**src/rtl/riscv_mem_arbiter.sv**
```systemverilog
// Shares one block-wide DRAM port between the I-cache refill and D-cache refill/write-back paths.
// Build option RISCV_ARB_RR_EN: round-robin on simultaneous requests (default: D side has priority).
module riscv_mem_arbiter #(
    parameter int DATA_WIDTH = 128,
    parameter int S_ADDR     = 10
) (
    input  logic                  i_riscv_arb_clk,
    input  logic                  i_riscv_arb_rst,
    input  logic                  i_riscv_arb_d_wren,
    input  logic                  i_riscv_arb_d_rden,
    input  logic [S_ADDR-1:0]     i_riscv_arb_d_addr,
    input  logic [DATA_WIDTH-1:0] i_riscv_arb_d_wdata,
    output logic [DATA_WIDTH-1:0] o_riscv_arb_d_rdata,
    output logic                  o_riscv_arb_d_ready,
    input  logic                  i_riscv_arb_i_rden,
    input  logic [S_ADDR-1:0]     i_riscv_arb_i_addr,
    output logic [DATA_WIDTH-1:0] o_riscv_arb_i_rdata,
    output logic                  o_riscv_arb_i_ready,
    output logic                  o_riscv_arb_mem_wren,
    output logic                  o_riscv_arb_mem_rden,
    output logic [S_ADDR-1:0]     o_riscv_arb_mem_addr,
    output logic [DATA_WIDTH-1:0] o_riscv_arb_mem_wdata,
    input  logic [DATA_WIDTH-1:0] i_riscv_arb_mem_rdata,
    input  logic                  i_riscv_arb_mem_ready
);

    typedef enum logic [1:0] {IDLE, D_BUSY, I_BUSY, RESP} state_t;

    state_t                  state_q, state_d;
    logic                    mem_wren_q, mem_wren_d;
    logic                    mem_rden_q, mem_rden_d;
    logic [S_ADDR-1:0]       mem_addr_q, mem_addr_d;
    logic [DATA_WIDTH-1:0]   mem_wdata_q, mem_wdata_d;
    logic [DATA_WIDTH-1:0]   d_rdata_q, d_rdata_d;
    logic [DATA_WIDTH-1:0]   i_rdata_q, i_rdata_d;
    logic                    d_ready_q, d_ready_d;
    logic                    i_ready_q, i_ready_d;
    logic                    d_req, i_req, grant_d;
`ifdef RISCV_ARB_RR_EN
    logic                    last_d_q, last_d_d;   // 1: D side won the most recent grant
`endif

    assign d_req = i_riscv_arb_d_wren | i_riscv_arb_d_rden;
    assign i_req = i_riscv_arb_i_rden;

`ifdef RISCV_ARB_RR_EN
    assign grant_d = d_req & (~i_req | ~last_d_q);
`else
    assign grant_d = d_req;
`endif

    always_comb begin
        state_d     = state_q;
        mem_wren_d  = mem_wren_q;
        mem_rden_d  = mem_rden_q;
        mem_addr_d  = mem_addr_q;
        mem_wdata_d = mem_wdata_q;
        d_rdata_d   = d_rdata_q;
        i_rdata_d   = i_rdata_q;
        d_ready_d   = 1'b0;
        i_ready_d   = 1'b0;
`ifdef RISCV_ARB_RR_EN
        last_d_d    = last_d_q;
`endif
        case (state_q)
            IDLE: begin
                if (grant_d) begin
                    // A write wins over a simultaneous read on the D side.
                    mem_wren_d  = i_riscv_arb_d_wren;
                    mem_rden_d  = i_riscv_arb_d_rden & ~i_riscv_arb_d_wren;
                    mem_addr_d  = i_riscv_arb_d_addr;
                    mem_wdata_d = i_riscv_arb_d_wdata;
                    state_d     = D_BUSY;
`ifdef RISCV_ARB_RR_EN
                    last_d_d    = 1'b1;
`endif
                end else if (i_req) begin
                    mem_rden_d  = 1'b1;
                    mem_addr_d  = i_riscv_arb_i_addr;
                    state_d     = I_BUSY;
`ifdef RISCV_ARB_RR_EN
                    last_d_d    = 1'b0;
`endif
                end
            end
            D_BUSY, I_BUSY: begin
                if (i_riscv_arb_mem_ready) begin
                    mem_wren_d = 1'b0;
                    mem_rden_d = 1'b0;
                    if (state_q == D_BUSY) begin
                        d_ready_d = 1'b1;
                        if (mem_rden_q) d_rdata_d = i_riscv_arb_mem_rdata;
                    end else begin
                        i_ready_d = 1'b1;
                        i_rdata_d = i_riscv_arb_mem_rdata;
                    end
                    state_d = RESP;
                end
            end
            default: state_d = IDLE;
        endcase
    end

    always_ff @(posedge i_riscv_arb_clk or negedge i_riscv_arb_rst) begin
        if (!i_riscv_arb_rst) begin
            state_q     <= IDLE;
            mem_wren_q  <= 1'b0;
            mem_rden_q  <= 1'b0;
            mem_addr_q  <= '0;
            mem_wdata_q <= '0;
            d_rdata_q   <= '0;
            i_rdata_q   <= '0;
            d_ready_q   <= 1'b0;
            i_ready_q   <= 1'b0;
`ifdef RISCV_ARB_RR_EN
            last_d_q    <= 1'b0;
`endif
        end else begin
            state_q     <= state_d;
            mem_wren_q  <= mem_wren_d;
            mem_rden_q  <= mem_rden_d;
            mem_addr_q  <= mem_addr_d;
            mem_wdata_q <= mem_wdata_d;
            d_rdata_q   <= d_rdata_d;
            i_rdata_q   <= i_rdata_d;
            d_ready_q   <= d_ready_d;
            i_ready_q   <= i_ready_d;
`ifdef RISCV_ARB_RR_EN
            last_d_q    <= last_d_d;
`endif
        end
    end

    assign o_riscv_arb_mem_wren  = mem_wren_q;
    assign o_riscv_arb_mem_rden  = mem_rden_q;
    assign o_riscv_arb_mem_addr  = mem_addr_q;
    assign o_riscv_arb_mem_wdata = mem_wdata_q;
    assign o_riscv_arb_d_rdata   = d_rdata_q;
    assign o_riscv_arb_i_rdata   = i_rdata_q;
    assign o_riscv_arb_d_ready   = d_ready_q;
    assign o_riscv_arb_i_ready   = i_ready_q;

endmodule

```
**config.mk**
```make
export PLATFORM = asap7
export DESIGN_NAME = riscv_mem_arbiter
export DESIGN_NICKNAME = d
export VERILOG_FILES = /design/src/rtl/riscv_mem_arbiter.sv
export SDC_FILE = /design/constraint.sdc
export NUM_CORES = 1
export LEC_CHECK = 0
export BUFFER_PORTS_ARGS = -buffer_cell BUFx2_ASAP7_75t_R
export CORE_MARGIN = 1.5
export CORE_UTILIZATION = 30
export CORNER = TC
export CTS_CLUSTER_SIZE = 20
export DETAILED_ROUTE_END_ITERATION = 8
export HOLD_SLACK_MARGIN = 3.0
export SLEW_MARGIN = 20
export SYNTH_ARGS = -nofsm -noshare
export SYNTH_HDL_FRONTEND = slang
export SYNTH_SLANG_ARGS = --single-unit
```
**constraint.sdc**
```tcl
# times in ps, capacitances in fF
create_clock -name i_riscv_arb_clk -period 406 [get_ports i_riscv_arb_clk]
set_clock_uncertainty 20 [all_clocks]
set_input_delay 40.6 -clock i_riscv_arb_clk [delete_from_list [all_inputs] [get_ports i_riscv_arb_clk]]
set_output_delay 40.6 -clock i_riscv_arb_clk [all_outputs]
set_load 1 [all_outputs]
```
# Word level (Yosys, flattened, before mapping)

Cells that the tools add are included.

Flip-flop bits (word level): 400
Word-level logic and storage cells: 47
Input bits: 282

Multiplexer cells: 18
Equality and inequality tests: 5
Reduce and logical (&&, ||, !) cells: 11
Bitwise gates (word level): 4

Operators by type and width:

| kind               | number |
|---|---|
| $mux 10            | 2 |
| $mux 1             | 10 |
| $reduce_and 3->1   | 3 |
| $mux 2             | 3 |
| $reduce_and 2->1   | 3 |
| $ne 2x2->1 const B | 2 |
| $pmux 1 s2         | 2 |
| $pmux 2 s2         | 1 |
| $reduce_and 4->1   | 1 |
| $reduce_bool 2->1  | 2 |
| $ne 3x3->1 const B | 1 |
| $eq 2x1->1 const B | 1 |
| $eq 2x2->1 const B | 1 |
| $logic_not 2->1    | 1 |
| $not 1->1          | 2 |
| $reduce_or 2->1    | 1 |
| $and 1x1->1        | 1 |
| $or 1x1->1         | 1 |

# Depth between registers and ports, before layout

Gate-level depths: netlist of run 1.

Depth after elaboration: 4
Depth in mapped cells: 5
Gate-level depth less buffers: 3

# Worst setup path before layout of run 1

No wires, ideal clock.

Kind: flip-flop to flip-flop
Start point: register state_q[0]
End point: register i_rdata_q[100], in the netlist o_riscv_arb_i_rdata[100]
Data arrival time: 222.9 ps
Path slack: 144.4 ps
Library setup time: 18.8 ps
Required time: 367.2 ps
Cell stages (with the launch flop): 6
Cell sequence: DFFASRHQNx1 -> NAND2x1 -> BUFx2 -> BUFx2 -> OR3x1 -> OA21x2

Cells in the longest elaborated chain, start to end: 3
Elaborated cells between the ends (all ways): 5

Ends and longest elaborated chain:

| item                                         | RTL line | RTL |
|---|---|---|
| start, declared                              | 29       | `state_t state_q, state_d;` |
| start signal, assigned                       | 119      | `state_q <= state_d;` |
| $eq 2x1->1 or $eq 2x2->1 (tied branches)     | 65, 90   |  |
| $reduce_or 2->1 or $not 1->1 (tied branches) | --       |  |
| $reduce_and 3->1 (no source line) (*)        | --       |  |
| end signal, assigned                         | 125      | `i_rdata_q <= i_rdata_d;` |
| end, declared                                | 35       | `logic [DATA_WIDTH-1:0] i_rdata_q, i_rdata_d;` |

Mark *: on every way between the ends. The rest lies on a longest branch, timed or not.
A chain may end at the register's enable or synchronous reset.

# Final worst setup path of run 1

Start point: register state_q[1]
End point: register d_rdata_q[80], in the netlist o_riscv_arb_d_rdata[80]

Cells in the longest elaborated chain, start to end: 3
Elaborated cells between the ends (all ways): 4

Ends and longest elaborated chain:

| item                                     | RTL line | RTL |
|---|---|---|
| $eq 2x1->1 or $eq 2x2->1 (tied branches) | 65, 90   |  |
| $reduce_or 2->1                          | 65       | `case (state_q)` |
| $reduce_and 4->1 (no source line) (*)    | --       |  |
| end signal, assigned                     | 124      | `d_rdata_q <= d_rdata_d;` |
| end, declared                            | 34       | `logic [DATA_WIDTH-1:0] d_rdata_q, d_rdata_d;` |

Marked as above.

==> metrics.txt, run 1 <==
vias in the first global route 21560; ANT cells 0; sw frac 35.04%; Die Area between 1000 and 1500 um^2; CP most frequent cell BUFx6f; Post-Syn Area per Cell ~0.15 um^2; Hold WS 3.242 ps; Pre-antenna DRT Iters 6; Site Rows 108; outcome finished with violations; CTS tree built; Clk pwr share 14.4%; CP Buf/Inv Count 3; drc violations 0; H-tree depth 1; cts hold-fix bufs slightly above 600; worst IR drop on VDD 4742 uV; WL per Instance between 2 and 2.5 um; Clock Path Buffers 3; synth-to-layout area growth 56.69%; Pleak just over 300 nW; slew margin rel. between 20% and 30%; nets a little over 4000; Setup Viol. Count Final 12; Ports 680; Power Density ~14000 nW/um^2; CP startpoint kind flop; die width between 30 and 40 um; failing checks setup timing; Power Total around 5.9 mW; #FFs+latches synth 400; CP top delay family buffers and inverters; crit path cell chain BUFx6f, BUFx6f, AND5x1, BUFx2, AO21x1; Comb pwr share about half; max-cap violation count 0; CTS clock-pin slew for the worst setup and hold paths around 17 ps; final global-route overflow total 0; Routed WL 9733 um; first-pass GRT wire length approximately 13000 um; Synthesis Warnings 1; crit path DAT 468 ps; Final min period about 420 ps; CP Max Fanout between 90 and 100; final worst slack -10.33 ps; Critical Path Sink Type flop; DRT iter0 DRCs ~560; port bufs approximately 680; part of the power in registers a little over a third; largest net degree at the start of global routing 96; internal power 3.808 mW; Post-DP HPWL 6351 um; Clock Tree Root BUFx8; via count around 27000; Via density 6.591; post-synthesis sequential area ratio 58.30%; Tightest Hold Check Type in -> async; Final Hold Fails 0; Yosys cell types 22; Final ANT Viol Nets 0; CP peak stage delay roughly 70 ps; share of cells above drive strength 1 53.48%; Die Y 32.44 um; fmax roughly 2400 MHz; Synth Cell Area 260.1 um^2; Initial Utilization between 30 and 40%; Slew @ Worst Pin roughly 250 ps; clk sink count 400; final period utilization 102.5%; cell count after synthesis approximately 1800; cell at the slowest stage of the critical path DFFASRHQNx1; Net Sw Power 2.054 mW; Post-CTS Setup Repair Bufs 0; CTS Buf Count 24; Required @ worst endpoint 458 ps; Max Transition Viols Final 0; clock latency on the worst-skew pair a little under 100 ps; Core Area ~860 um^2; RD Place Congestion slightly below 0.6; critical path class reg -> reg; global-route usage over all layers around 10%
[metrics by stage]
stage / TNS (ps) / utilization, % / worst slack (ps) / instances / cell area [um^2]
floorplan: 0 / - / 144.4 / 2177 / 277.5
global placement: 0 / 38.21 / 78.76 / 3021 / 327.9
detailed placement: 0 / 38.21 / 75.07 / 3021 / 327.9
CTS: 0 / 44.40 / 57.14 / 3666 / 381.0
global route: -125.2 / 47.49 / -11.88 / 4024 / 407.5
finish: -72.44 / 47.49 / -10.33 / 4024 / 407.5
[layout by cell type, fill, tap and decap left out, types with 2 or more instances in the layout]
cell type and count:
AND5x1 128, AO21x1 268, NAND2x1 2, NOR2x1 2
AOI22x1 2, INVx1 400, BUFx6f 18, OR3x1 140
OA21x2 150, BUFx16f 22, BUFx2 1649, AND2x2 128
BUFx3 21, OR2x2 2, INVx3 2, BUFx8 6
TIEHIx1 400, DFFASRHQNx1 400, BUFx10 4
[synthesized netlist by cell type (all sizes together)]
cell type  number  area share (%)
OR2             2           0.067
NAND2           2           0.067
NOR2            2           0.067
AO21          268             9.0
OR3           140             4.7
AO32            1           0.045
OA21          150             5.9
BUF           147             4.7
INV           402             6.8
AND2          128             4.3
AND5          128             5.7
AOI22           2            0.11
DFFASRHQN     400              58
MAJ             1           0.050
AND3            1           0.034
OR4             1           0.039
OAI21           1           0.045
TIEHI           1           0.017
OA211           1           0.045
[tightest hold or removal path: cells and delay by family]
| family | cells | cell delay (ps) |
|---|---|---|
| buffers and inverters | 5 | 115 |
[cells by family after synthesis]
group	Yosys count	synth area share [%]
and+or+nand+nor	404	15.03
buffers and inverters	549	11.45
DFF	400	58.30
adders and majority gates	1	0.05045
other	1	0.01682
AOI/OAI and AO/OA	423	15.15
[per-layer routing]
layer	GRT usage, %	up-vias	wire length, um
M3	18.71	2660	4327
M2	22.46	14150	3175
M6	0	2	4
M7	0	-	2
M5	2.506	10	444
M1	-	9281	-
M4	6.088	424	1778
[sequential cells by signal, indices dropped and copies added, names as in the netlist]
name and count:
state_q 2, o_riscv_arb_i_rdata 128, o_riscv_arb_mem_rden 1, o_riscv_arb_i_ready 1, o_riscv_arb_mem_addr 10, o_riscv_arb_mem_wren 1
o_riscv_arb_d_rdata 128, o_riscv_arb_mem_wdata 128, o_riscv_arb_d_ready 1
[final timing paths]
path | startpoint | endpoint | slack (ps) | cells past startpoint
max in group asynchronous | i_riscv_arb_rst | o_riscv_arb_mem_addr[8]$_DFFE_PN0P_ | 267 | 5
min | i_riscv_arb_rst | o_riscv_arb_mem_wdata[11]$_DFFE_PN0P_ | 3 | 5
min reg2reg | o_riscv_arb_d_rdata[57]$_DFFE_PN0P_ | o_riscv_arb_d_rdata[57]$_DFFE_PN0P_ | 49 | 2
min in group i_riscv_arb_clk | i_riscv_arb_mem_rdata[72] | o_riscv_arb_d_rdata[72]$_DFFE_PN0P_ | 6 | 5
max reg2reg | state_q[1]$_DFFE_PN0P_ | o_riscv_arb_d_rdata[80]$_DFFE_PN0P_ | -10 | 5
max | state_q[1]$_DFFE_PN0P_ | o_riscv_arb_d_rdata[80]$_DFFE_PN0P_ | -10 | 5
[cell type report]
| cell class | count | area (um^2) |
|---|---|---|
| clock inverter | 2 | 0.1895 |
| inverter | 402 | 17.64 |
| timing repair buffer | 1690 | 125.8 |
| tap | 271 | 7.902 |
| multi-input combinational | 828 | 78.62 |
| fill | 4018 | 450.7 |
| tie | 400 | 17.50 |
| clock buffer | 31 | 8.252 |
| sequential | 400 | 151.6 |
[power by group through the flow]
stage,Combinational (mW),Clock [mW],Sequential (mW)
finish,2.90,0.843,2.12
global route,3.04,0.885,2.14
CTS,2.79,0.851,2.12
detailed placement,2.58,0,2.14
global placement,2.58,0,2.14
floorplan,1.65,0,2.13
(Power assumes the default switching activity.)
==> inputs of run 2 (changes only) <==
--- a/config.mk
+++ b/config.mk
@@ -5,6 +5,8 @@
 export SDC_FILE = /design/constraint.sdc
 export NUM_CORES = 1
 export LEC_CHECK = 0
+export ABC_AREA = 1
+export ABC_CLOCK_PERIOD_IN_PS = 406
 export BUFFER_PORTS_ARGS = -buffer_cell BUFx2_ASAP7_75t_R
 export CORE_MARGIN = 1.5
 export CORE_UTILIZATION = 30
--- a/constraint.sdc
+++ b/constraint.sdc
@@ -3,4 +3,4 @@
 set_clock_uncertainty 20 [all_clocks]
 set_input_delay 40.6 -clock i_riscv_arb_clk [delete_from_list [all_inputs] [get_ports i_riscv_arb_clk]]
 set_output_delay 40.6 -clock i_riscv_arb_clk [all_outputs]
-set_load 1 [all_outputs]
+set_load 10 [all_outputs]
==> metrics.txt, run 2 <==
synthesized-area fraction occupied by adder cells 0%; Comb pwr share 64.9%; Post-Syn Area per Cell between 0.15 and 0.2 um^2; most common cell after layout, fill and taps aside BUFx2; asr flop ratio synth 100.0%; Synth Cell Area 295.9 um^2; placed cell areas 361.4 um^2; path depth of the worst reg2reg path 8; H-tree depth 1; outcome completed; Clock Tree Root BUFx8; WL per Instance between 2 and 2.5 um; part of the power in registers approximately a quarter; synth-to-layout area growth 59.03%; clk sink count 400; Synthesis Warnings 1; final worst slack approximately 38 ps; Final ANT Viol Nets 0; crit path DAT approximately 430 ps; clock latency on the worst-skew pair 102 ps; prevailing post-synth register cell DFFASRHQNx1; Finished Core Util about half; Required @ worst endpoint ~460 ps; Power Total around 9 mW; RD Place Congestion roughly 0.6; synth top area cells DFFASRHQNx1 (51%), NOR3x1 (6.9%), OAI21x1 (6.3%); port bufs slightly below 700; Post-CTS Setup Repair Bufs 0; Initial Utilization a little under a third; Tightest Hold Check Type in -> async; CP startpoint kind flop; xor-xnor portion of the synthesized cell area 0.05420%; Post-DP HPWL between 6000 and 7000 um; Final Cell Area 470.6 um^2; largest area contributor in the netlist DFFASRHQNx1; Clock Path Buffers 3; largest net degree at the start of global routing 93; internal power between 4 and 5 mW; Site Rows ~120; max-cap violation count 0; Compound-Gate Fraction of Synth Area 15.71%; largest family of logic cells by synthesized area simple AND/OR/NAND/NOR gates; RSZ-0062 raised after global routing false; final period utilization between 90% and 100%; Pleak roughly 330 nW; CP Max Fanout a little under 50; Net Sw Power about 5 mW; Die Y about 34 um; commonest non-fill, non-tap cells in the layout BUFx2 (2061), INVx1 (402), DFFASRHQNx1 (400), TIEHIx1 (400), OAI21x1 (161); critical path class reg -> reg; Critical Path Sink Type flop; worst IR drop on VDD around 7000 uV; #FFs+latches synth 400; post-synthesis sequential area ratio about half; Power Density between 15000 and 20000 nW/um^2; top post-synthesis cells by count INVx1 (402), DFFASRHQNx1 (400), OAI21x1 (161); Core Area just under 1000 um^2; global-route usage over all layers approximately 8.6%; Final min period between 300 and 400 ps; Die Area ~1200 um^2; Clk pwr share 9.0%; Slew @ Worst Pin about 220 ps; DRT iter0 DRCs 550; post-synthesis simple-gate area fraction roughly a fifth; vias in the first global route between 20000 and 25000; Yosys cell types 25; drc violations 0; share of cells above drive strength 1 roughly 53%; sw frac between 50% and 60%; Ports just under 700; Setup Viol. Count Final 0; CTS Buf Count 24; via count between 20000 and 30000; Pre-antenna DRT Iters 5; die width approximately 34 um; CTS clock-pin slew for the worst setup and hold paths 18 ps; cell with the most instances after synthesis INVx1; top cell type's share of synthesized area 51.24%; cell count after synthesis about 1900; final global-route overflow total 0; nets about 4600; first-pass GRT wire length ~13000 um; Final Hold Fails 0; Via density roughly 6; Final TNS setup 0 ps; fmax around 2700 MHz; ANT cells 0; slew margin rel. 30.05%; CTS tree built; Setup WS pre-CTS 80.03 ps; Max Transition Viols Final 0; Routed WL 9768 um; fill count 4247
==> run 2: cells by family (layout without fill, tap and decap cells) <==
family,after synthesis,after routing
buffers and inverters,526,2557
and+or+nand+nor,525,525
AOI/OAI and AO/OA,432,432
DFF,400,400
other,1,400
xor gates and xnor gates,1,1
==> run 2: final timing paths <==
check                                                         start                                    to  slack (ps)
max in group asynchronous                           i_riscv_arb_rst   o_riscv_arb_i_rdata[10]$_DFFE_PN0P_         272
worst min-delay path                                i_riscv_arb_rst  o_riscv_arb_mem_wdata[0]$_DFFE_PN0P_           2
min in group i_riscv_arb_clk             i_riscv_arb_mem_rdata[115]  o_riscv_arb_d_rdata[115]$_DFFE_PN0P_           7
worst max-delay path                         state_q[1]$_DFFE_PN0P_    o_riscv_arb_i_rdata[0]$_DFFE_PN0P_          38
worst max register to register               state_q[1]$_DFFE_PN0P_    o_riscv_arb_i_rdata[0]$_DFFE_PN0P_          38
worst min register to register  o_riscv_arb_i_rdata[30]$_DFFE_PN0P_   o_riscv_arb_i_rdata[30]$_DFFE_PN0P_          36
==> run 2: power groups by stage <==
stage / sequential, mW / clock, mW / combinational, mW
floorplan: 2.36 / 0 / 4.33
CTS: 2.39 / 0.844 / 5.65
detailed placement: 2.41 / 0 / 5.23
global route: 2.43 / 0.875 / 6.17
global placement: 2.41 / 0 / 5.21
finish: 2.40 / 0.832 / 5.97
==> run 2: area by class of cell <==
| class | instances | area (um^2) | share of cell area, % |
|---|---|---|---|
| Sequential cell | 400 | 151.6 | 32.22 |
| Multi-Input combinational cell | 958 | 109.7 | 23.32 |
| Clock inverter | 2 | 0.3937 | 0.08365 |
| Tie cell | 400 | 17.50 | 3.718 |
| Tap cell | 288 | 8.398 | 1.785 |
| Inverter | 405 | 17.83 | 3.789 |
| Timing Repair Buffer | 2119 | 157.0 | 33.35 |
| Clock buffer | 31 | 8.150 | 1.732 |
==> run 2: what timing repair did <==
action / CTS / global route
hold buffers: 646 / 733
endpoints found under the hold margin: 490 / 330
endpoints found under the setup margin: 0 / 0
==> run 2: metrics by stage <==
| step | hold WS [ps] | std cells |
|---|---|---|
| after global placement | 36.08 | 3191 |
| after global routing | 0.7763 | 4603 |
| after detailed placement | 36.53 | 3191 |
| after floorplan | -0.5627 | 2284 |
| final | 2.020 | 4603 |
| after CTS | -61.97 | 3870 |
==> run 2: critical path, stage by stage, from the launching register on <==
cell and delay [ps]:
DFFASRHQNx1 90, INVx3 23, AND3x1 39, BUFx6f 26
BUFx6f 54, NAND2x1 17, BUFx2 26, OAI21x1 8
BUFx2 24
==> run 2: metal layers <==
metal	wire length, um	GRT usage (%)
M5	574	3.243
M4	1324	4.427
M6	0	0
M3	4827	16.96
M7	0	0
M2	3041	17.53
==> inputs of run 3 (changes only) <==
--- a/config.mk
+++ b/config.mk
@@ -7,7 +7,7 @@
 export LEC_CHECK = 0
 export ABC_AREA = 1
 export ABC_CLOCK_PERIOD_IN_PS = 406
-export BUFFER_PORTS_ARGS = -buffer_cell BUFx2_ASAP7_75t_R
+export BUFFER_PORTS_ARGS = -buffer_cell BUFx3_ASAP7_75t_R
 export CORE_MARGIN = 1.5
 export CORE_UTILIZATION = 30
 export CORNER = TC
--- a/constraint.sdc
+++ b/constraint.sdc
@@ -3,4 +3,4 @@
 set_clock_uncertainty 20 [all_clocks]
 set_input_delay 40.6 -clock i_riscv_arb_clk [delete_from_list [all_inputs] [get_ports i_riscv_arb_clk]]
 set_output_delay 40.6 -clock i_riscv_arb_clk [all_outputs]
-set_load 10 [all_outputs]
+set_load 5 [all_outputs]
==> metrics.txt, run 3 (synthesized netlist as in run 2, its figures left out) <==
outcome finished with violations; failing checks hold timing; max-cap violation count 0; Max Transition Viols Final 0; clk sink count 400; Pre-antenna DRT Iters 4; global-route usage over all layers under 10%; slew margin rel. between 30% and 40%; Power Total roughly 8.4 mW; first-pass GRT wire length 12840 um; largest net degree at the start of global routing 109; critical path class reg -> reg; Setup WS pre-CTS about 60 ps; Required @ worst endpoint between 400 and 500 ps; Core Area approximately 1000 um^2; Critical Path Sink Type flop; commonest non-fill, non-tap cells in the layout BUFx2 (1427), BUFx3 (702), INVx1 (402), DFFASRHQNx1 (400), TIEHIx1 (400); Clock Tree Root BUFx8; final worst slack ~33 ps; H-tree depth 1; Initial Utilization a little under a third; Clock Path Buffers 3; fill count around 4300; crit path cell chain NAND2x2, NOR2x2, BUFx24, NOR2x1, AO21x1, BUFx2; vias in the first global route 21750; clock latency on the worst-skew pair about 110 ps; M3 WL just under 5000 um; sw frac between 40 and 50%; Via density 5.908; Die Area ~1200 um^2; Post-DP HPWL around 6400 um; CP Max Fanout between 80 and 90; CP startpoint kind flop; port bufs 679; ANT cells 0; Tightest Hold Check Type in -> reg; CP Buf/Inv Count 2; most common cell after layout, fill and taps aside BUFx2; RSZ-0062 raised after global routing false; Final TNS setup 0 ps; share of cells above drive strength 1 53.68%; crit path DAT around 440 ps; Post-CTS Setup Repair Bufs 0; WL per Instance 2.109 um; CTS Buf Count 25; RD Place Congestion approximately 0.60; internal power 4.636 mW; CTS tree built; final global-route overflow total 0; Pleak roughly 360 nW; Slew @ Worst Pin approximately 220 ps; Net Sw Power 3.778 mW; Site Rows 115; cell at the slowest stage of the critical path DFFASRHQNx1; Hold WS -14.53 ps; fmax approximately 2700 MHz; synth-to-layout area growth 64.10%; part of the power in registers 28.5%; CTS clock-pin slew for the worst setup and hold paths between 15 and 20 ps; Routed WL roughly 9800 um; Finished Core Util between 40% and 50%; Ports 680; final period utilization 91.90%; M2 WL slightly above 3000 um; CP peak stage delay between 90 and 100 ps; cts hold-fix bufs about 650; routed wl M4 1364 um; Final ANT Viol Nets 0; Setup Viol. Count Final 0; Die Y 34.41 um; die width about 34 um; Final Hold Fails 39; DRT iter0 DRCs about 430; CP top delay family simple AND/OR/NAND/NOR gates; Comb pwr share between 60% and 70%; via count roughly 27000; Power Density 17330 nW/um^2; Clk pwr share 10.7%; Final min period 373.1 ps; worst IR drop on VDD roughly 6000 uV; nets ~4600; drc violations 0
-- run 3: cell types whose count changed in the layout (fill, tap and decap cells not counted), sizes merged --
cell / before / now
INV: 406 / 411
BUF: 2150 / 2194
CKINVDC: 1 / 0
-- run 3: path summary, 6_finish.rpt --
check,to,from,cells after the start,slack (ps)
max reg2reg,o_riscv_arb_mem_wdata[44]$_DFFE_PN0P_,state_q[0]$_DFFE_PN0P_,6,33
min in group asynchronous,o_riscv_arb_i_rdata[77]$_DFFE_PN0P_,i_riscv_arb_rst,6,19
max,o_riscv_arb_mem_wdata[44]$_DFFE_PN0P_,state_q[0]$_DFFE_PN0P_,6,33
max in group asynchronous,o_riscv_arb_mem_wdata[49]$_DFFE_PN0P_,i_riscv_arb_rst,8,185
min,o_riscv_arb_mem_addr[7]$_DFFE_PN0P_,i_riscv_arb_d_addr[7],6,-15
min reg2reg,o_riscv_arb_i_rdata[34]$_DFFE_PN0P_,o_riscv_arb_i_rdata[34]$_DFFE_PN0P_,1,36
-- run 3: through the flow --
step	cells	area, um^2
after global routing	4651	485.6
final	4651	485.6
after CTS	3875	429.0
after detailed placement	3186	372.2
after global placement	3186	372.2
after floorplan	2284	313.4
-- run 3: final cells by class --
cell class              instances  area [um^2]  share of cell area [%]
repair buffers               2159        171.0                   35.21
flip-flops and latches        400        151.6                   31.23
multi-input cells             958        109.7                   22.60
inverters                     405        17.83                   3.672
tie cells                     400        17.50                   3.603
clock buffers                  35        8.981                   1.850
well taps                     288        8.398                   1.729
clock inverters                 6       0.5395                  0.1111
-- run 3: worst register-to-register path: stages, from the launching register on --
cell and delay, ps:
DFFASRHQNx1 91, NAND2x2 32, NOR2x2 35, BUFx24 43
NOR2x1 87, AO21x1 22, BUFx2 18
-- run 3: power groups by stage --
stage                     Sequential (mW)  Combinational [mW]  Clock (mW)
final                                2.40                5.11       0.901
after global placement               2.41                4.34           0
after floorplan                      2.36                3.18           0
after CTS                            2.39                4.76       0.913
after detailed placement             2.41                4.35           0
after global routing                 2.43                5.31       0.946
-- run 3: layer usage --
layer	vias to the layer above	global-route usage, %	part of all wire, %
M1	10230	-	-
M2	14720	17.66	31
M3	2056	16.44	49
M4	460	4.712	14
M5	10	3.243	5.7
M6	2	0	0.010
M7	-	0	0.031
